[src/rtl/mem_arbiter_pkg.sv]
// Shared constants for the instruction/data memory arbiter: FSM states,
// grant owner, byte-enable patterns and load/store mode codes.
package mem_arbiter_pkg;

    localparam int WORD_WIDTH = 32;
    localparam int L_S_MODE_W = 3;

    typedef enum logic [1:0] {
        ARB_IDLE   = 2'd0,
        ARB_BUSY_D = 2'd1,
        ARB_BUSY_I = 2'd2
    } arb_state_e;

    typedef enum logic {
        GRANT_I = 1'b0,
        GRANT_D = 1'b1
    } grant_e;

    localparam logic [3:0] BE_WORD = 4'b1111;
    localparam logic [3:0] BE_HALF = 4'b0011;
    localparam logic [3:0] BE_BYTE = 4'b0001;

    localparam logic [L_S_MODE_W-1:0] L_S_WORD   = 3'd0;
    localparam logic [L_S_MODE_W-1:0] L_S_HALF   = 3'd1;
    localparam logic [L_S_MODE_W-1:0] L_S_HALF_U = 3'd2;
    localparam logic [L_S_MODE_W-1:0] L_S_BYTE   = 3'd3;
    localparam logic [L_S_MODE_W-1:0] L_S_BYTE_U = 3'd4;

endpackage

[src/rtl/mem_arbiter_if.sv]
// Single-port memory bus between the arbiter (master) and the unified
// memory slave. Handshake: bus_req holds with stable address/data until the
// slave raises bus_ack for one cycle; read data is valid in the ack cycle.
interface mem_arbiter_if import mem_arbiter_pkg::*; #(
    parameter int W    = WORD_WIDTH,
    parameter int BE_W = W / 8
);
    logic            bus_req;
    logic            bus_we;
    logic [W-1:0]    bus_addr;
    logic [BE_W-1:0] bus_be;
    logic [W-1:0]    bus_wdata;
    logic            bus_ack;
    logic [W-1:0]    bus_rdata;

    modport master (
        output bus_req, bus_we, bus_addr, bus_be, bus_wdata,
        input  bus_ack, bus_rdata
    );

    modport slave (
        input  bus_req, bus_we, bus_addr, bus_be, bus_wdata,
        output bus_ack, bus_rdata
    );
endinterface

[src/rtl/mem_lane.sv]
// Little-endian lane logic: byte enables, replicated store data, alignment
// check, and load shift plus sign/zero extension.
module mem_lane import mem_arbiter_pkg::*; #(
    parameter int W    = WORD_WIDTH,
    parameter int BE_W = W / 8
) (
    input  logic [L_S_MODE_W-1:0] mode_i,
    input  logic [1:0]            off_i,
    input  logic [W-1:0]          wdata_i,
    input  logic [W-1:0]          rdata_i,
    output logic [BE_W-1:0]       be_o,
    output logic [W-1:0]          wdata_o,
    output logic [W-1:0]          rdata_o,
    output logic                  misaligned_o
);
    logic [W-1:0] sh;

    assign sh = rdata_i >> {off_i, 3'b000};

    always_comb begin
        be_o         = '0;
        wdata_o      = wdata_i;
        rdata_o      = '0;
        misaligned_o = 1'b0;
        case (mode_i)
            L_S_WORD: begin
                be_o         = BE_W'(BE_WORD);
                misaligned_o = (off_i != 2'd0);
                rdata_o      = sh;
            end
            L_S_HALF, L_S_HALF_U: begin
                be_o         = BE_W'(BE_HALF) << off_i;
                misaligned_o = off_i[0];
                wdata_o      = {(W/16){wdata_i[15:0]}};
                rdata_o      = (mode_i == L_S_HALF) ? {{(W-16){sh[15]}}, sh[15:0]}
                                                    : {{(W-16){1'b0}}, sh[15:0]};
            end
            L_S_BYTE, L_S_BYTE_U: begin
                be_o    = BE_W'(BE_BYTE) << off_i;
                wdata_o = {(W/8){wdata_i[7:0]}};
                rdata_o = (mode_i == L_S_BYTE) ? {{(W-8){sh[7]}}, sh[7:0]}
                                               : {{(W-8){1'b0}}, sh[7:0]};
            end
            // Unknown modes take the error path with no enables.
            default: misaligned_o = 1'b1;
        endcase
    end
endmodule

[src/rtl/mem_arbiter.sv]
// Arbitrates fetch and data requests onto one req/ack memory bus with
// alternating priority, registered completion pulses and misalignment errors.
module mem_arbiter import mem_arbiter_pkg::*; #(
    parameter int W    = WORD_WIDTH,
    parameter int BE_W = W / 8
) (
    input  logic                  clk,
    input  logic                  rst_n,
    input  logic                  if_req,
    input  logic [W-1:0]          if_addr,
    output logic [W-1:0]          if_data,
    output logic                  if_ready,
    input  logic                  d_load_en,
    input  logic                  d_store_en,
    input  logic [W-1:0]          d_addr,
    input  logic [L_S_MODE_W-1:0] d_mode,
    input  logic [W-1:0]          d_wdata,
    output logic [W-1:0]          d_rdata,
    output logic                  d_ready,
    output logic                  d_err,
    mem_arbiter_if.master         bus,
    output arb_state_e            dbg_state_o
);
    arb_state_e            state_q, state_d;
    grant_e                last_grant_q, last_grant_d;
    logic                  bus_req_q, bus_req_d;
    logic                  bus_we_q, bus_we_d;
    logic [W-1:0]          bus_addr_q, bus_addr_d;
    logic [BE_W-1:0]       bus_be_q, bus_be_d;
    logic [W-1:0]          bus_wdata_q, bus_wdata_d;
    logic [L_S_MODE_W-1:0] mode_q, mode_d;
    logic [1:0]            off_q, off_d;
    logic [W-1:0]          if_data_q, if_data_d;
    logic [W-1:0]          d_rdata_q, d_rdata_d;
    logic                  if_ready_q, if_ready_d;
    logic                  d_ready_q, d_ready_d;
    logic                  d_err_q, d_err_d;

    logic [L_S_MODE_W-1:0] lane_mode;
    logic [1:0]            lane_off;
    logic [BE_W-1:0]       lane_be;
    logic [W-1:0]          lane_wdata;
    logic [W-1:0]          lane_rdata;
    logic                  lane_misaligned;
    logic                  if_elig, d_elig, pick_d, pick_i;

    // One lane unit: live request fields when granting, latched ones when loading.
    always_comb begin
        lane_mode = mode_q;
        lane_off  = off_q;
        if (state_q == ARB_IDLE) begin
            lane_mode = d_mode;
            lane_off  = d_addr[1:0];
        end
    end

    mem_lane #(.W(W), .BE_W(BE_W)) u_lane (
        .mode_i       (lane_mode),
        .off_i        (lane_off),
        .wdata_i      (d_wdata),
        .rdata_i      (bus.bus_rdata),
        .be_o         (lane_be),
        .wdata_o      (lane_wdata),
        .rdata_o      (lane_rdata),
        .misaligned_o (lane_misaligned)
    );

    // A requester whose ready is high is still holding the finished request.
    assign if_elig = if_req & ~if_ready_q;
    assign d_elig  = (d_load_en | d_store_en) & ~d_ready_q;
    assign pick_d  = d_elig & ~((last_grant_q == GRANT_D) & if_elig);
    assign pick_i  = if_elig & ~pick_d;

    always_comb begin
        state_d      = state_q;
        last_grant_d = last_grant_q;
        bus_req_d    = bus_req_q;
        bus_we_d     = bus_we_q;
        bus_addr_d   = bus_addr_q;
        bus_be_d     = bus_be_q;
        bus_wdata_d  = bus_wdata_q;
        mode_d       = mode_q;
        off_d        = off_q;
        if_data_d    = if_data_q;
        d_rdata_d    = d_rdata_q;
        if_ready_d   = 1'b0;
        d_ready_d    = 1'b0;
        d_err_d      = 1'b0;
        case (state_q)
            ARB_IDLE: begin
                if (pick_d) begin
                    last_grant_d = GRANT_D;
                    if (lane_misaligned) begin
                        d_ready_d = 1'b1;
                        d_err_d   = 1'b1;
                        d_rdata_d = '0;
                    end else begin
                        state_d     = ARB_BUSY_D;
                        bus_req_d   = 1'b1;
                        bus_we_d    = d_store_en;
                        bus_addr_d  = {d_addr[W-1:2], 2'b00};
                        bus_be_d    = lane_be;
                        bus_wdata_d = lane_wdata;
                        mode_d      = d_mode;
                        off_d       = d_addr[1:0];
                    end
                end else if (pick_i) begin
                    last_grant_d = GRANT_I;
                    state_d      = ARB_BUSY_I;
                    bus_req_d    = 1'b1;
                    bus_we_d     = 1'b0;
                    bus_addr_d   = if_addr & ~W'(3);
                    bus_be_d     = '1;
                    bus_wdata_d  = '0;
                end
            end
            ARB_BUSY_D: begin
                if (bus.bus_ack) begin
                    state_d   = ARB_IDLE;
                    bus_req_d = 1'b0;
                    d_ready_d = 1'b1;
                    d_rdata_d = bus_we_q ? '0 : lane_rdata;
                end
            end
            ARB_BUSY_I: begin
                if (bus.bus_ack) begin
                    state_d    = ARB_IDLE;
                    bus_req_d  = 1'b0;
                    if_ready_d = 1'b1;
                    if_data_d  = bus.bus_rdata;
                end
            end
            default: begin
                state_d   = ARB_IDLE;
                bus_req_d = 1'b0;
            end
        endcase
    end

    always_ff @(posedge clk) begin
        if (!rst_n) begin
            state_q      <= ARB_IDLE;
            last_grant_q <= GRANT_I;
            bus_req_q    <= 1'b0;
            bus_we_q     <= 1'b0;
            bus_addr_q   <= '0;
            bus_be_q     <= '0;
            bus_wdata_q  <= '0;
            mode_q       <= '0;
            off_q        <= '0;
            if_data_q    <= '0;
            d_rdata_q    <= '0;
            if_ready_q   <= 1'b0;
            d_ready_q    <= 1'b0;
            d_err_q      <= 1'b0;
        end else begin
            state_q      <= state_d;
            last_grant_q <= last_grant_d;
            bus_req_q    <= bus_req_d;
            bus_we_q     <= bus_we_d;
            bus_addr_q   <= bus_addr_d;
            bus_be_q     <= bus_be_d;
            bus_wdata_q  <= bus_wdata_d;
            mode_q       <= mode_d;
            off_q        <= off_d;
            if_data_q    <= if_data_d;
            d_rdata_q    <= d_rdata_d;
            if_ready_q   <= if_ready_d;
            d_ready_q    <= d_ready_d;
            d_err_q      <= d_err_d;
        end
    end

    assign bus.bus_req   = bus_req_q;
    assign bus.bus_we    = bus_we_q;
    assign bus.bus_addr  = bus_addr_q;
    assign bus.bus_be    = bus_be_q;
    assign bus.bus_wdata = bus_wdata_q;
    assign if_data       = if_data_q;
    assign if_ready      = if_ready_q;
    assign d_rdata       = d_rdata_q;
    assign d_ready       = d_ready_q;
    assign d_err         = d_err_q;
    assign dbg_state_o   = state_q;
endmodule

[src/flat_wrapper.sv]
// flat-port wrapper written by rule: the top's interface ports become plain ports
module mem_arbiter_flat import mem_arbiter_pkg::*;
#(
    parameter int W    = WORD_WIDTH,
    parameter int BE_W = W / 8
)
  (clk, rst_n, if_req, if_addr, if_data, if_ready, d_load_en, d_store_en, d_addr, d_mode, d_wdata, d_rdata, d_ready, d_err, dbg_state_o, bus_bus_req, bus_bus_we, bus_bus_addr, bus_bus_be, bus_bus_wdata, bus_bus_ack, bus_bus_rdata);
  mem_arbiter_if #(.W(W), .BE_W(BE_W)) bus_i ();
  input  logic clk;
  input  logic rst_n;
  input  logic if_req;
  input  logic [W-1:0] if_addr;
  output logic [W-1:0] if_data;
  output logic if_ready;
  input  logic d_load_en;
  input  logic d_store_en;
  input  logic [W-1:0] d_addr;
  input  logic [L_S_MODE_W-1:0] d_mode;
  input  logic [W-1:0] d_wdata;
  output logic [W-1:0] d_rdata;
  output logic d_ready;
  output logic d_err;
  output arb_state_e dbg_state_o;
  output wire logic [$bits(bus_i.bus_req)-1:0] bus_bus_req;
  output wire logic [$bits(bus_i.bus_we)-1:0] bus_bus_we;
  output wire logic [$bits(bus_i.bus_addr)-1:0] bus_bus_addr;
  output wire logic [$bits(bus_i.bus_be)-1:0] bus_bus_be;
  output wire logic [$bits(bus_i.bus_wdata)-1:0] bus_bus_wdata;
  input wire logic [$bits(bus_i.bus_ack)-1:0] bus_bus_ack;
  input wire logic [$bits(bus_i.bus_rdata)-1:0] bus_bus_rdata;
  assign bus_bus_req = bus_i.bus_req;
  assign bus_bus_we = bus_i.bus_we;
  assign bus_bus_addr = bus_i.bus_addr;
  assign bus_bus_be = bus_i.bus_be;
  assign bus_bus_wdata = bus_i.bus_wdata;
  assign bus_i.bus_ack = bus_bus_ack;
  assign bus_i.bus_rdata = bus_bus_rdata;
  mem_arbiter #(.W(W), .BE_W(BE_W)) u_core (.clk(clk), .rst_n(rst_n), .if_req(if_req), .if_addr(if_addr), .if_data(if_data), .if_ready(if_ready), .d_load_en(d_load_en), .d_store_en(d_store_en), .d_addr(d_addr), .d_mode(d_mode), .d_wdata(d_wdata), .d_rdata(d_rdata), .d_ready(d_ready), .d_err(d_err), .bus(bus_i), .dbg_state_o(dbg_state_o));
endmodule
[config.mk]
export PLATFORM = ihp-sg13g2
export DESIGN_NAME = mem_arbiter_flat
export DESIGN_NICKNAME = d
export VERILOG_FILES = /design/src/rtl/mem_arbiter_pkg.sv /design/src/rtl/mem_arbiter_if.sv /design/src/rtl/mem_lane.sv /design/src/rtl/mem_arbiter.sv /design/src/flat_wrapper.sv
export SDC_FILE = /design/constraint.sdc
export NUM_CORES = 1
export LEC_CHECK = 0
export BUFFER_PORTS_ARGS = -buffer_cell sg13g2_buf_2
export CAP_MARGIN = 20
export CORE_UTILIZATION = 54
export CTS_BUF_LIST = sg13g2_buf_8
export DETAILED_ROUTE_END_ITERATION = 8
export PLACE_DENSITY = 0.84
export REMOVE_ABC_BUFFERS = 1
export SETUP_SLACK_MARGIN = 0.1
export SLEW_MARGIN = 10
export SYNTH_ARGS = -nofsm -noshare
export SYNTH_HDL_FRONTEND = slang
export SYNTH_SLANG_ARGS = --single-unit
[constraint.sdc]
create_clock -name clk -period 2.1 [get_ports clk]
set_input_delay 0.105 -clock clk [delete_from_list [all_inputs] [get_ports clk]]
set_output_delay 0.105 -clock clk [all_outputs]
set_load 0.05 [all_outputs]
[ihp-sg13g2_excerpts/config.mk]
# Excerpt of ihp-sg13g2/config.mk
# The design's config.mk overrides what is set with ?=.
export DONT_USE_CELLS += \
sg13g2_lgcp_1 \
sg13g2_sighold \
sg13g2_slgcp_1 \
sg13g2_dfrbp_2
export MIN_ROUTING_LAYER    ?= Metal2
export MAX_ROUTING_LAYER    ?= Metal5
[ihp-sg13g2_excerpts/tech.lef]
# Excerpt of ihp-sg13g2/lef/sg13g2_tech.lef
LAYER Metal2
  TYPE ROUTING ;
  DIRECTION VERTICAL ;
  PITCH 0.48 ;
  WIDTH 0.20 ;
END Metal2
LAYER Metal3
  TYPE ROUTING ;
  DIRECTION HORIZONTAL ;
  PITCH 0.42 ;
  WIDTH 0.20 ;
END Metal3
LAYER Metal4
  TYPE ROUTING ;
  DIRECTION VERTICAL ;
  PITCH 0.48 ;
  WIDTH 0.20 ;
END Metal4
LAYER Metal5
  TYPE ROUTING ;
  DIRECTION HORIZONTAL ;
  PITCH 0.42 ;
  WIDTH 0.20 ;
END Metal5
# Excerpt of ihp-sg13g2/lef/sg13g2_stdcell.lef
SITE CoreSite
  CLASS CORE ;
  SIZE 0.48 BY 3.78 ;
END CoreSite
[ihp-sg13g2_excerpts/setRC.tcl]
# Excerpt of ihp-sg13g2/setRC.tcl
# Resistance in kohm and capacitance in pF, per um of wire. Final timing uses extracted values instead.
set_layer_rc -layer Metal2 -resistance 2.53519E-03 -capacitance 1.69121E-04
set_layer_rc -layer Metal3 -resistance 1.54329E-03 -capacitance 1.82832E-04
set_layer_rc -layer Metal4 -resistance 6.31424E-04 -capacitance 1.66454E-04
set_layer_rc -layer Metal5 -resistance 6.84051E-04 -capacitance 8.57431E-05
set_wire_rc -signal -resistance 2.07259E-03 -capacitance 1.73072E-04
set_wire_rc -clock -resistance 2.48603E-03 -capacitance 1.44812E-04
[ihp-sg13g2_excerpts/cells.lib]
/* Excerpt of the cell library that the flow read, with its values unchanged. It holds, for a
   selection of cell families, the type with the most instances after synthesis of the first run. It
   also covers part of the worst setup path after synthesis of the first run. Delay tables are given
   for some arcs of that path, cut to the rows and columns near its slews and loads. Of an arc's
   conditions, only those that set its delay on the path are kept. Further tables are examples, with
   their first few index points only. Other cells, attributes and tables are omitted. */
/* ihp-sg13g2/lib/sg13g2_stdcell_typ_1p20V_25C.lib */
library (sg13g2_stdcell_typ_1p20V_25C) {
  delay_model : table_lookup;
  capacitive_load_unit (1,pf);
  leakage_power_unit : "1pW";
  time_unit : "1ns";
  voltage_unit : "1V";
  input_threshold_pct_fall : 50;
  input_threshold_pct_rise : 50;
  nom_temperature : 25;
  nom_voltage : 1.2;
  output_threshold_pct_fall : 50;
  output_threshold_pct_rise : 50;
  slew_lower_threshold_pct_fall : 20;
  slew_lower_threshold_pct_rise : 20;
  slew_upper_threshold_pct_fall : 80;
  slew_upper_threshold_pct_rise : 80;
  operating_conditions (sg13g2_stdcell_typ_1p20V_25C) {
    process : 1;
    temperature : 25;
    voltage : 1.2;
  }
  power_lut_template (POWER_7x7ds1) {
    variable_1 : input_transition_time;
    variable_2 : total_output_net_capacitance;
  }
  lu_table_template (TIMING_DELAY_7x7ds1) {
    variable_1 : input_net_transition;
    variable_2 : total_output_net_capacitance;
  }
  power_lut_template (passive_POWER_7x1ds1) {
    variable_1 : input_transition_time;
  }
  cell (sg13g2_a221oi_1) {
    area : 14.5152;
    pin (Y) {
      direction : "output";
      function : "!((A1*A2)+(B1*B2)+C1)";
      timing () {
        related_pin : "B1";
        timing_sense : negative_unate;
        timing_type : combinational;
        when : "(A1 * !A2 * B2 * !C1)";
        cell_fall (TIMING_DELAY_7x7ds1) {
          index_1 ("0.0186, 0.0966");
          index_2 ("0.001, 0.0234");
          values ( \
            "0.0456987, 0.140543", \
            "0.0772352, 0.182867" \
          );
        }
      }
    }
    pin (A1) {
      direction : "input";
      capacitance : 0.00296655;
    }
    pin (A2) {
      direction : "input";
      capacitance : 0.00300247;
    }
    pin (B1) {
      direction : "input";
      capacitance : 0.00292453;
    }
    pin (B2) {
      direction : "input";
      capacitance : 0.00302059;
    }
    pin (C1) {
      direction : "input";
      capacitance : 0.0028559;
    }
  }
  cell (sg13g2_and2_1) {
    area : 9.072;
    cell_leakage_power : 137.61;
    pin (X) {
      direction : "output";
      function : "(A*B)";
    }
    pin (A) {
      direction : "input";
      capacitance : 0.00254256;
    }
    pin (B) {
      direction : "input";
      capacitance : 0.00253612;
    }
  }
  cell (sg13g2_buf_8) {
    area : 23.5872;
    pin (X) {
      direction : "output";
      function : "A";
      timing () {
        related_pin : "A";
        timing_sense : positive_unate;
        timing_type : combinational;
        cell_fall (TIMING_DELAY_7x7ds1) {
          index_1 ("0.0186, 0.0966, 0.174");
          index_2 ("0.001, 0.1872");
          values ( \
            "0.0630408, 0.128584", \
            "0.100198, 0.166951", \
            "0.124937, 0.193854" \
          );
        }
      }
    }
    pin (A) {
      direction : "input";
      capacitance : 0.00856578;
    }
  }
  cell (sg13g2_dfrbpq_1) {
    area : 48.9888;
    cell_leakage_power : 510.516;
    pin (Q) {
      direction : "output";
      function : "IQ";
      timing () {
        related_pin : "CLK";
        timing_sense : non_unate;
        timing_type : rising_edge;
        cell_rise (TIMING_DELAY_7x7ds1) {
          index_1 ("0.0186, 0.0966");
          index_2 ("0.039, 0.0648");
          values ( \
            "0.264872, 0.336742", \
            "0.303134, 0.374646" \
          );
        }
      }
    }
    pin (CLK) {
      direction : "input";
      capacitance : 0.00276968;
      internal_power () {
        rise_power (passive_POWER_7x1ds1) {
          index_1 ("0.0186, 0.0966, 0.174");
          values ( \
            "0.0110468, 0.0106605, 0.0106869" \
          );
        }
      }
    }
    pin (D) {
      direction : "input";
      capacitance : 0.00141962;
    }
    pin (RESET_B) {
      direction : "input";
      capacitance : 0.00508666;
    }
    ff (IQ,IQN) {
      clear : "RESET_B'";
      clocked_on : "CLK";
      next_state : "D";
    }
  }
  cell (sg13g2_mux2_1) {
    area : 18.144;
    cell_leakage_power : 246.339;
    pin (X) {
      direction : "output";
      function : "(!S*A0)+(S*A1)";
      internal_power () {
        related_pin : "S";
        rise_power (POWER_7x7ds1) {
          index_1 ("0.0186, 0.0966");
          index_2 ("0.001, 0.0234");
          values ( \
            "0.00907677, 0.00945737", \
            "0.00898543, 0.00934673" \
          );
        }
      }
    }
    pin (A0) {
      direction : "input";
      capacitance : 0.00278055;
    }
    pin (A1) {
      direction : "input";
      capacitance : 0.00288461;
    }
    pin (S) {
      direction : "input";
      capacitance : 0.00505031;
    }
  }
  cell (sg13g2_nand2_1) {
    area : 7.2576;
    cell_leakage_power : 81.2456;
    pin (Y) {
      direction : "output";
      function : "!(A*B)";
    }
    pin (A) {
      direction : "input";
      capacitance : 0.00288593;
    }
    pin (B) {
      direction : "input";
      capacitance : 0.00297812;
    }
  }
  cell (sg13g2_or2_1) {
    area : 9.072;
    pin (X) {
      direction : "output";
      function : "(A+B)";
      timing () {
        related_pin : "A";
        timing_sense : positive_unate;
        timing_type : combinational;
        cell_rise (TIMING_DELAY_7x7ds1) {
          index_1 ("0.0186, 0.0966");
          index_2 ("0.001, 0.0234");
          values ( \
            "0.0563667, 0.122341", \
            "0.0935304, 0.160028" \
          );
        }
      }
    }
    pin (A) {
      direction : "input";
      capacitance : 0.00246875;
    }
    pin (B) {
      direction : "input";
      capacitance : 0.00229712;
    }
  }
}
# Word-level counts from Yosys, hierarchy flattened
# Cells that the tools add are included.
# Widths: inputs -> output; s select.
# word_totals
out_inout_bits,139
register_bits,145
elab_cells,97
in_bits,137
# classes
reduce_logical,16
shifts,3
bitwise,11
muxes,40
eq_ne,13
# op_table
cell,count
$mux 32,12
$pmux 32 s2,2
$pmux 32 s3,1
$shr 32x5->32,1
$mux 4,3
$pmux 4 s3,1
$mux 1,11
$mux 2,5
$reduce_and 3->1,3
$reduce_and 2->1,4
$eq 3x2->1 const B,2
$ne 2x1->1 const B,3
$reduce_bool 2->1,3
$reduce_or 2->1,3
$and 1x1->1,5
$not 1->1,5
$ne 2x2->1 const B,2
$pmux 1 s2,2
$pmux 2 s2,1
$reduce_and 4->1,1
$shl 1x2->4 const A,1
$shl 2x2->4 const A,1
$eq 3x1->1 const B,1
$eq 3x3->1 const B,1
9 further kinds,9

# Logic depth before layout (Yosys ltp)
# Gate-level depths: netlist of the first run.
# depth
depth_word,10
depth_mapped,13
mapped_depth_nobuf,6

# By module
# Synthesis of the first run repeated with hierarchy kept, for this count alone.
# hier_totals
cells_unflattened,888
hier_area_um2,14599.8
# modules_own_cells
module,seq_area_each_um2,n_inst,cells_each,area_each_um2
mem_arbiter,7005.4,1,657,12047.5
mem_lane,0.0,1,231,2552.2

# Worst setup path after synthesis of the first run
# No wires, ideal clock.
# synth_path
kind,register -> register
start,"register u_core.state_q[1], in the netlist u_core.dbg_state_o[1]"
end,"register u_core.bus_wdata_q[10], in the netlist u_core.bus.bus_wdata[10]"
arrival_time_ns,1.544
setup_time_ns,0.118
synth_period_minus_slack_ns,1.662
path_buffers,6
path_slack_ns,0.438
required_ns,1.982
path_stages_with_launch,13
cell_sequence,dfrbpq_1 > buf_8 > or2_1 > buf_4 > a21oi_2 > buf_8 > o21ai_1 > buf_4 > a221oi_1 > buf_4 > a21oi_2 > buf_8 > a21o_1
# synth_between
elab_chain_cells,7
elab_cells_between_ends,17
cone_classes,5 x eq/ne; 6 x mux; 6 x reduce/logical
# synth_lines
item,line,rtl
from (decl),mem_arbiter.sv:24,"arb_state_e state_q, state_d;"
from (signal assigned),mem_arbiter.sv:157,state_q <= state_d;
$logic_not 2->1 (*),"mem_arbiter.sv:51, mem_arbiter.sv:89",
$mux 3,mem_arbiter.sv:51,if (state_q == ARB_IDLE) begin
$eq 3x2->1 (tied with other cells),mem_lane.sv:25,case (mode_i)
$reduce_or 2->1,mem_lane.sv:25,
$pmux 1 s3 or $pmux 32 s2 (tied branches),mem_lane.sv:25,
$ne 2x2->1 (no source line) or $mux 32 (tied branches),n/a,
$reduce_and 3->1 (no source line) or $mux 32 (tied branches),n/a,
to (signal assigned),mem_arbiter.sv:163,bus_wdata_q <= bus_wdata_d;
to (decl),mem_arbiter.sv:30,"logic [W-1:0] bus_wdata_q, bus_wdata_d;"
# Mark *: on every way between the ends. The rest lies on a longest branch, timed or not. The select of a mux whose other input is x is not followed.
# A chain may end at the register's enable or synchronous reset.

# Final worst setup path of the first run
# layout_path
start,"register u_core.state_q[1], in the netlist u_core.dbg_state_o[1]"
end,"register u_core.bus_wdata_q[11], in the netlist u_core.bus.bus_wdata[11]"
# The elaborated chain is that of the path after synthesis.

# The excerpt's cells in the synthesized netlist of the first run
# synth_cells_by_type
lib_cell,count,total_area_um2
dfrbpq_1,143,7005.4
mux2_1,120,2177.3
and2_1,61,553.4
nand2_1,59,428.2
a221oi_1,16,232.2
buf_8,10,235.9
or2_1,4,36.3
other types (26),373,3751.5
all cells,786,14420.2

# Worst setup path after synthesis of the first run, arc by arc
# No wires, ideal clock.
# synth_launch
kind,register -> register
launch_clk_at_ns,0.0000
# synth_path_arcs
lib_cell,arc,edge_in_out,in_slew_ns,output_load_pF,cell_delay_ns,t_out_ns
dfrbpq_1,CLK->Q,rise->rise,0.0000,0.0587,0.3107,0.3107
buf_8,A->X,rise->rise,0.2446,0.0320,0.1474,0.4582
or2_1,A->X,rise->rise,0.0395,0.0039,0.0747,0.5329
buf_4,A->X,rise->rise,0.0274,0.0405,0.1079,0.6408
a21oi_2,A1->Y,rise->fall,0.0569,0.0084,0.0666,0.7074
buf_8,A->X,fall->fall,0.0519,0.0335,0.0905,0.7979
o21ai_1,A1->Y,fall->rise,0.0291,0.0039,0.0908,0.8886
buf_4,A->X,rise->rise,0.0767,0.0177,0.1157,1.0043
a221oi_1,B1->Y,rise->fall,0.0372,0.0036,0.0643,1.0686
buf_4,A->X,fall->fall,0.0799,0.0250,0.1087,1.1773
a21oi_2,A2->Y,fall->rise,0.0356,0.0318,0.1485,1.3258
buf_8,A->X,rise->rise,0.1607,0.0285,0.1252,1.4510
a21o_1,A2->X,rise->rise,0.0342,0.0014,0.0926,1.5436
# synth_path_end
arrival_time_ns,1.5436
required_ns,1.9817
path_slack_ns,0.4381

==> impl_metrics.py, run 1 <==
metrics = {
    "final_layout": {
        "mostFrequentLayoutCell": "buf_2",
        "final_cell_mix": "buf_2 (281), dfrbpq_1 (143), tiehi (143)",
        "area_growth_pct": 32.5,
        "multiInputGateArea_um2": 6430,
        "drive_gt1_share_pct": 26.6,
        "final_cells": 1285,
        "final_area_um2": 19100,
        "insertedDiodeCount": 0,
        "final-seq-area_um2": 7010,
        "nNetsFinal": 1409,
        "nFillCells": 1183,
    },
    "clock_tree": {
        "cts.sinks": 143,
        "numCtsBuffers": 49,
        "htreeDepth": 5,
        "clk_pin_slew_ns": 0.03,
        "cts_buffer_depth": 3,
        "insertion_delay_ns": 0.31,
        "cts_tree": "built",
        "clockRootBuffer": "buf_8",
    },
    "critical_path": {
        "cp-start-kind": "register",
        "path_max_fanout": 8,
        "worst_r2r_endpoint": "u_core.bus.bus_wdata[11]",
        "critPathKind": "reg2reg",
        "rr_startpoint": "u_core.dbg_state_o[1]",
        "cp-end-kind": "register",
        "crit_path_end": "u_core.bus.bus_wdata[11]",
        "worst-endpoint-arrival_ns": 2.03,
        "reg2reg_depth": 9,
        "cp.required_ns": 2.29,
        "r2r_setup_slack_ns": 0.26,
        "crit_path_start": "u_core.dbg_state_o[1]",
    },
    "routing": {
        "routedWlPerCell_um": 27.3,
        "viasPerCell": 5.68,
        "vias": 7305,
        "drt_iter0_markers": 498,
        "drtAntennaViolNets": 0,
        "postRouteWirelength_um": 35100,
        "drtPass1Iterations": 5,
        "drc_errors": 0,
    },
    "synth": {
        "syn_inst": 786,
        "synth_area_leaders": "dfrbpq_1 (49%), mux2_1 (15%), and2_1 (3.8%)",
        "synth_area_leader_cell": "dfrbpq_1",
        "ys_types": 33,
        "synth_area_per_cell_um2": 18.3,
        "synth_area_um2": 14400,
        "ys_seq_elements": 143,
        "yosysWarnings": 1,
        "synth_top_area_share_pct": 48.6,
        "ys_seq_area_share_pct": 48.6,
    },
    "grt": {
        "grt_max_degree": 17,
        "antenna_found_initial": 0,
        "grt_pass1_wl_um": 52800,
        "overflow": 0,
        "grt.total_usage_pct": 11.7,
        "first_global_vias": 7500,
    },
    "timing": {
        "drv_slew": 0,
        "fin_crit_sh_pct": 87.5,
        "slew_headroom_pct": 77.7,
        "fmax_mhz": 544,
        "fin_skew_ns": 0.00739,
        "setup_violations": 0,
        "tightest_slew_ns": 0.559,
        "rsz0062_at_grt": "false",
        "finalHoldViolCount": 0,
        "period_minus_slack_ns": 1.84,
        "drv_fanout": 1,
    },
    "placement": {
        "dpl-instance-area_um2": 17800,
        "place_inst": 1214,
        "hpwl_um": 28300,
        "portBuffers": 271,
        "gp_congestion": 0.602,
    },
    "hold_path": {
        "whs_path_depth": 3,
        "worstHoldPathType": "in2reg",
    },
    "floorplan": {
        "die_h_um": 198,
        "start_util_pct": 55.8,
        "io_pins": 276,
        "chipWidth_um": 198,
        "coreArea_um2": 25800,
        "row_count": 42,
        "taps": 0,
        "dieArea_um2": 39400,
    },
    "power": {
        "leakagePower_nw": 548,
        "power.density_nw_per_um2": 575,
        "vdd_ir_drop_max_mv": 9.38,
    },
    "run": {
        "drv_cap": 0,
    },
    "outcome": {
        "status": "complete, but fails checks",
        "violations": "fanout limit",
    },
}
## flip-flops by register name, indices dropped and copies added (netlist names)
name and cells:
u_core.off_q 2, u_core.d_ready 1, u_core.bus.bus_we 1, u_core.d_rdata 32, u_core.if_data 32, u_core.dbg_state_o 2
u_core.bus.bus_be 4, u_core.bus.bus_req 1, u_core.d_err 1, u_core.if_ready 1, u_core.mode_q 3, u_core.bus.bus_wdata 32
u_core.last_grant_q 1, u_core.bus.bus_addr 30
## stage by stage
stage          power (mW)  worst slack (ns)  hold slack, ns  TNS, ns  util (%)
2_1_floorplan        7.14             -1.61           0.192  -154.62         -
3_3_place_gp         8.27             0.172           0.274        0      68.9
3_5_place_dp         8.34            0.0922           0.281        0      68.9
4_1_cts              11.0             0.219         0.00173        0      73.8
5_1_grt              11.5             0.162          0.0116        0      73.9
6_report             11.0             0.263          0.0273        0      73.9
## report_power, final
group | switching, mW | internal [mW] | total, mW
Clock | 0.897 | 1.73 | 2.62
Combinational | 2.32 | 1.39 | 3.71
Sequential | 0.194 | 4.47 | 4.66
## cell usage after synthesis
library cell and instances:
a21o_1 43, a21oi_1 18, a21oi_2 2, a221oi_1 16, a22oi_1 18, and2_1 61
and3_1 10, and4_1 2, buf_1 46, buf_2 19, buf_4 9, buf_8 10
dfrbpq_1 143, inv_1 18, mux2_1 120, mux4_1 1, nand2_1 59, nand2b_1 7
nand3_1 19, nand3b_1 18, nand4_1 31, nor2_1 13, nor2_2 3, nor2b_1 13
nor3_1 8, nor4_1 10, nor4_2 4, o21ai_1 54, or2_1 4, or3_1 2
tiehi 1, tielo 1, xnor2_1 3
## critical path: stages, from the launching register on
cell and delay, ns:
dfrbpq_1 0.23, nor2_2 0.18, mux2_1 0.26, o21ai_1 0.21, a221oi_1 0.12, buf_2 0.12
buf_1 0.08, a21oi_2 0.16, buf_1 0.21, a21o_1 0.15
## cell type report
cell class                 instances  area share, %
sequential                       143           36.7
multi-input combinational        539           33.7
timing repair buffer             376           17.2
clock buffer                      49           6.05
tie                              145           5.51
inverter                          18          0.513
clock inverter                    15          0.427
## per-layer routing
layer   share of wire, %  wire [um]  vias up  GRT usage [%]
Metal2                52      18200     3340           29.2
Metal5                 0          0        -              0
Metal3                44      15600      215           18.5
Metal1                 -          -     3750              -
Metal4               3.6       1280        0          0.382
## kinds of logic after synthesis
group | Yosys count | share of synthesized area [%]
flip-flops | 143 | 48.6
XOR/XNOR | 3 | 0.302
multiplexers | 121 | 15.4
AND/OR/NAND/NOR | 264 | 17.4
AO/OA/AOI/OAI | 151 | 11.5
other | 2 | 0.101
buffers and inverters | 102 | 6.73
## worst min-delay path by stage
| stage | startpoint | to | slack, ns |
|---|---|---|---|
| after global routing | d_mode[1] | u_core.mode_q[1] | 0.01 |
| after global placement | u_core.d_rdata[3] | u_core.d_rdata[3] | 0.27 |
| after detailed placement | u_core.d_rdata[4] | u_core.d_rdata[4] | 0.28 |
| after CTS | d_mode[0] | u_core.mode_q[0] | 0.002 |
| final | d_mode[2] | u_core.mode_q[2] | 0.03 |
| after floorplan | rst_n | u_core.if_data[0] | 0.19 |
## what timing repair did
item,4_1_cts,5_1_grt
hold buffers,0,1
resized for setup,0,0
setup endpoints to repair,6,23
endpoints found under the hold margin,0,1
setup buffers,2,4
gates cloned,0,0
pin swaps,1,2
No activity file was read; power rests on OpenSTA's default activity.
==> run 2, diff against run 1 <==
--- a/config.mk
+++ b/config.mk
@@ -11,6 +11,7 @@
 export CTS_BUF_LIST = sg13g2_buf_8
 export DETAILED_ROUTE_END_ITERATION = 8
 export PLACE_DENSITY = 0.84
+export RECOVER_POWER = 100
 export REMOVE_ABC_BUFFERS = 1
 export SETUP_SLACK_MARGIN = 0.1
 export SLEW_MARGIN = 10
==> impl_metrics.py, run 2 (synthesis results as in run 1) <==
metrics = {
    "clock_tree": {
        "cts.sinks": 143,
        "numCtsBuffers": 49,
        "insertion_delay_ns": 0.31,
        "clk_pin_slew_ns": 0.03,
        "cts_tree": "built",
        "clockRootBuffer": "buf_8",
        "htreeDepth": 5,
        "cts_resized": 0,
        "cts_buffer_depth": 3,
    },
    "placement": {
        "place_inst": 1214,
        "portBuffers": 271,
        "hpwl_um": 28300,
        "gp_congestion": 0.602,
    },
    "timing": {
        "drv_fanout": 1,
        "fin_skew_ns": 0.00772,
        "tightest_slew_ns": 0.554,
        "fin_crit_sh_pct": 88.9,
        "tns_ns": 0,
        "period_minus_slack_ns": 1.87,
        "drv_slew": 0,
        "setup_violations": 0,
        "fmax_mhz": 536,
        "finalHoldViolCount": 0,
        "slew_headroom_pct": 77.9,
        "rsz0062_at_grt": "false",
    },
    "final_layout": {
        "mostFrequentLayoutCell": "buf_1",
        "final_cells": 1285,
        "area_growth_pct": 30.5,
        "nNetsFinal": 1409,
        "final_cell_mix": "buf_1 (238), dfrbpq_1 (143), tiehi (143)",
        "insertedDiodeCount": 0,
        "drive_gt1_share_pct": 15.1,
    },
    "power": {
        "power.density_nw_per_um2": 575,
        "leakagePower_nw": 543,
        "vdd_ir_drop_max_mv": 9.39,
        "p_total_mw": 10.8,
    },
    "critical_path": {
        "cp-start-kind": "register",
        "cp-end-kind": "register",
        "r2r_setup_slack_ns": 0.23,
        "worst-endpoint-arrival_ns": 2.04,
        "crit_buf_inv": 5,
        "slowest_delay_ns": 0.22,
        "critPathKind": "reg2reg",
        "cp_slowest_cell": "dfrbpq_1",
        "crit_family": "buffers and inverters",
        "cp.required_ns": 2.28,
        "crit_top_cell": "buf_1",
        "path_cells": "buf_1 > nor4_2 > a21oi_2 > buf_1 > and4_1 > a221oi_1 > buf_1 > buf_1 > buf_1 > nand3_1 > o21ai_1",
        "path_max_fanout": 8,
    },
    "grt": {
        "antenna_found_initial": 0,
        "grt_pass1_wl_um": 52800,
        "first_global_vias": 7500,
        "overflow": 0,
        "grt.total_usage_pct": 11.7,
        "grt_max_degree": 17,
    },
    "routing": {
        "drc_errors": 0,
        "vias": 7312,
        "postRouteWirelength_um": 34900,
        "drtAntennaViolNets": 0,
        "drt_iter0_markers": 461,
        "viasPerCell": 5.69,
        "routedWlPerCell_um": 27.2,
        "drtPass1Iterations": 4,
    },
    "hold_path": {
        "worstHoldPathType": "in2reg",
    },
    "floorplan": {
        "die_h_um": 198,
        "row_count": 42,
        "coreArea_um2": 25800,
        "taps": 0,
        "start_util_pct": 55.8,
        "io_pins": 276,
        "dieArea_um2": 39400,
        "chipWidth_um": 198,
    },
    "run": {
        "drv_cap": 0,
    },
    "outcome": {
        "violations": "fanout limit",
        "status": "complete, but fails checks",
    },
}
[run 2: layout make-up]
type	instances	area (um^2)
clock buffer	49	1160
fill	1267	7010
timing repair buffer	376	3000
inverter	18	98.0
clock inverter	15	81.6
sequential	143	7010
tie	145	1050
multi-input combinational	539	6430
[run 2: worst paths after layout]
check | from | cells past startpoint | end
min reg2reg | u_core.d_rdata[3] | 2 | u_core.d_rdata[3]
min | d_mode[2] | 3 | u_core.mode_q[2]
max | u_core.dbg_state_o[0] | 11 | u_core.d_rdata[1]
max reg2reg | u_core.dbg_state_o[0] | 11 | u_core.d_rdata[1]
[run 2: what timing repair did]
action,4_1_cts,5_1_grt
cloned,0,0
hold buffers,0,1
setup buffers,2,4
pin swaps,1,2
setup endpoints to repair,6,23
hold endpoints to repair,0,1
[run 2: power breakdown]
| group | internal (mW) | total [mW] | switching (mW) |
|---|---|---|---|
| clock | 1.73 | 2.61 | 0.887 |
| sequential | 4.47 | 4.66 | 0.189 |
| combinational | 1.25 | 3.56 | 2.31 |
[run 2: metal layers]
metal | track usage, % | routed length [um]
Metal3 | 18.5 | 15500
Metal5 | 0 | 0
Metal4 | 0.382 | 1430
Metal2 | 29.2 | 18000
[run 2: tightest hold or removal path: stages]
cell,delay [ns]
buf_2,0.09
nand2_1,0.04
a21oi_1,0.05
[run 2: metrics by stage]
| step | util, % | hold slack (ns) | worst slack, ns | cell area, um^2 |
|---|---|---|---|---|
| after floorplan | - | 0.192 | -1.61 | 14600 |
| after global placement | 68.9 | 0.274 | 0.172 | 17800 |
| after detailed placement | 68.9 | 0.281 | 0.0922 | 17800 |
| after CTS | 73.8 | 0.00173 | 0.219 | 19100 |
| after global routing | 72.9 | 0.0116 | 0.115 | 18800 |
| final | 72.9 | 0.0293 | 0.233 | 18800 |
==> run 3, diff against run 2 <==
--- a/config.mk
+++ b/config.mk
@@ -7,10 +7,10 @@
 export LEC_CHECK = 0
 export BUFFER_PORTS_ARGS = -buffer_cell sg13g2_buf_2
 export CAP_MARGIN = 20
-export CORE_UTILIZATION = 54
+export CORE_UTILIZATION = 45
 export CTS_BUF_LIST = sg13g2_buf_8
 export DETAILED_ROUTE_END_ITERATION = 8
-export PLACE_DENSITY = 0.84
+export PLACE_DENSITY = 0.72
 export RECOVER_POWER = 100
 export REMOVE_ABC_BUFFERS = 1
 export SETUP_SLACK_MARGIN = 0.1
==> impl_metrics.py, run 3 (synthesis results as in run 1) <==
metrics = {
    "outcome": {
        "status": "complete, but fails checks",
        "violations": "fanout limit",
    },
    "critical_path": {
        "worst_r2r_endpoint": "u_core.bus.bus_addr[29]",
        "cp-end-kind": "register",
        "path_max_fanout": 8,
        "reg2reg_depth": 10,
        "r2r_setup_slack_ns": 0.20,
        "cp.required_ns": 2.27,
        "rr_startpoint": "u_core.dbg_state_o[1]",
        "cp-start-kind": "register",
        "critPathKind": "reg2reg",
        "worst-endpoint-arrival_ns": 2.07,
    },
    "final_layout": {
        "mostFrequentLayoutCell": "buf_1",
        "nNetsFinal": 1407,
        "area_growth_pct": 30.1,
        "insertedDiodeCount": 0,
        "drive_gt1_share_pct": 14.8,
        "final_cells": 1283,
        "final_cell_mix": "buf_1 (239), dfrbpq_1 (143), tiehi (143)",
    },
    "power": {
        "leakagePower_nw": 863,
        "power.density_nw_per_um2": 576,
        "vdd_ir_drop_max_mv": 6.81,
        "p_total_mw": 10.8,
    },
    "routing": {
        "drc_errors": 0,
        "drtAntennaViolNets": 0,
        "wl_metal4_um": 680,
        "topRoutingLayerUsed": "Metal4",
        "metal2_length_um": 17900,
        "drtPass1Iterations": 4,
        "vias": 7016,
        "dr_wl_metal3_um": 16500,
        "drt_iter0_markers": 319,
        "viasPerCell": 5.47,
        "routedWlPerCell_um": 27.3,
        "postRouteWirelength_um": 35100,
    },
    "timing": {
        "drv_fanout": 1,
        "fmax_mhz": 525,
        "slew_headroom_pct": 78.4,
        "drv_slew": 0,
        "tightest_slew_ns": 0.542,
        "worst_slack_ns": 0.195,
        "finalHoldViolCount": 0,
        "rsz0062_at_grt": "false",
        "period_minus_slack_ns": 1.90,
        "fin_skew_ns": 0.00718,
        "setup_violations": 0,
        "fin_crit_sh_pct": 90.7,
    },
    "placement": {
        "place_ws_ns": 0.204,
        "portBuffers": 271,
        "place_inst": 1217,
        "gp_congestion": 0.599,
        "hpwl_um": 28100,
    },
    "clock_tree": {
        "cts_tree": "built",
        "cts_resized": 0,
        "cts_buffer_depth": 3,
        "numCtsBuffers": 49,
        "insertion_delay_ns": 0.30,
        "clk_pin_slew_ns": 0.03,
        "htreeDepth": 5,
        "clockRootBuffer": "buf_8",
        "cts.sinks": 143,
    },
    "grt": {
        "antenna_found_initial": 0,
        "grt_max_degree": 17,
        "first_global_vias": 7452,
        "overflow": 0,
        "grt_pass1_wl_um": 52500,
        "grt.total_usage_pct": 10.1,
    },
    "floorplan": {
        "taps": 0,
        "dieArea_um2": 45800,
        "coreArea_um2": 31000,
        "io_pins": 276,
        "chipWidth_um": 214,
        "row_count": 46,
        "die_h_um": 214,
        "start_util_pct": 46.4,
    },
    "hold_path": {
        "holdPathEnd": "u_core.mode_q[2]",
        "worstHoldPathType": "in2reg",
        "holdCritStartpoint": "d_mode[2]",
        "whs_path_depth": 3,
    },
    "run": {
        "drv_cap": 0,
    },
}
==> run 3: changes by cell type in the layout (fill, tap and decap cells not counted), sizes merged <==
cell and delta:
buf -2
==> run 3: how the worst max path moves through the flow <==
stage	startpoint	to	slack, ns	cells past startpoint
detailed placement	u_core.dbg_state_o[1]	u_core.bus.bus_addr[29]	0.20	9
CTS	u_core.dbg_state_o[1]	u_core.bus.bus_addr[29]	0.19	9
floorplan	u_core.dbg_state_o[1]	u_core.bus.bus_wdata[0]	-1.61	6
finish	u_core.dbg_state_o[1]	u_core.bus.bus_addr[29]	0.20	10
global route	u_core.dbg_state_o[1]	u_core.bus.bus_addr[29]	0.05	10
global placement	u_core.dbg_state_o[1]	u_core.bus.bus_addr[29]	0.26	9
==> run 3: area by class of cell <==
type | count | area [um^2]
fillers | 1715 | 12300
multi-input cells | 539 | 6410
clock inverters | 15 | 81.6
tie cells | 145 | 1050
repair buffers | 374 | 2970
inverters | 18 | 98.0
flip-flops and latches | 143 | 7010
clock buffers | 49 | 1160
==> run 3: critical path: stages, from the launching register on <==
cell	delay (ns)
dfrbpq_1	0.21
nor2_2	0.12
buf_1	0.20
mux2_1	0.18
o21ai_1	0.10
a221oi_1	0.17
buf_1	0.17
buf_1	0.19
buf_1	0.19
nand4_1	0.17
o21ai_1	0.06
==> run 3: per-stage QoR <==
step / area, um^2 / utilization (%) / hold WS [ns] / TNS, ns
global placement: 17800 / 57.3 / 0.275 / 0
detailed placement: 17800 / 57.3 / 0.282 / 0
floorplan: 14600 / - / 0.192 / -154.62
finish: 18800 / 60.4 / 0.0234 / 0
global route: 18800 / 60.4 / 0.0107 / 0
CTS: 19000 / 61.3 / 0.00685 / 0
==> run 3: repair_timing <==
item	4_1_cts	5_1_grt
endpoints found under the hold margin	1	0
hold buffers	1	0
setup buffers	0	1
endpoints found under the setup margin	0	53
==> run 3: per-layer routing <==
layer   GRT usage, %  vias up
Metal5             0        -
Metal3          17.0      103
Metal4             0        0
Metal1             -     3740
Metal2          24.0     3173
==> run 3: power by group <==
group	switching [mW]	internal [mW]
registers	0.187	4.47
logic	2.31	1.22
clock network	0.908	1.73
total	3.40	7.41
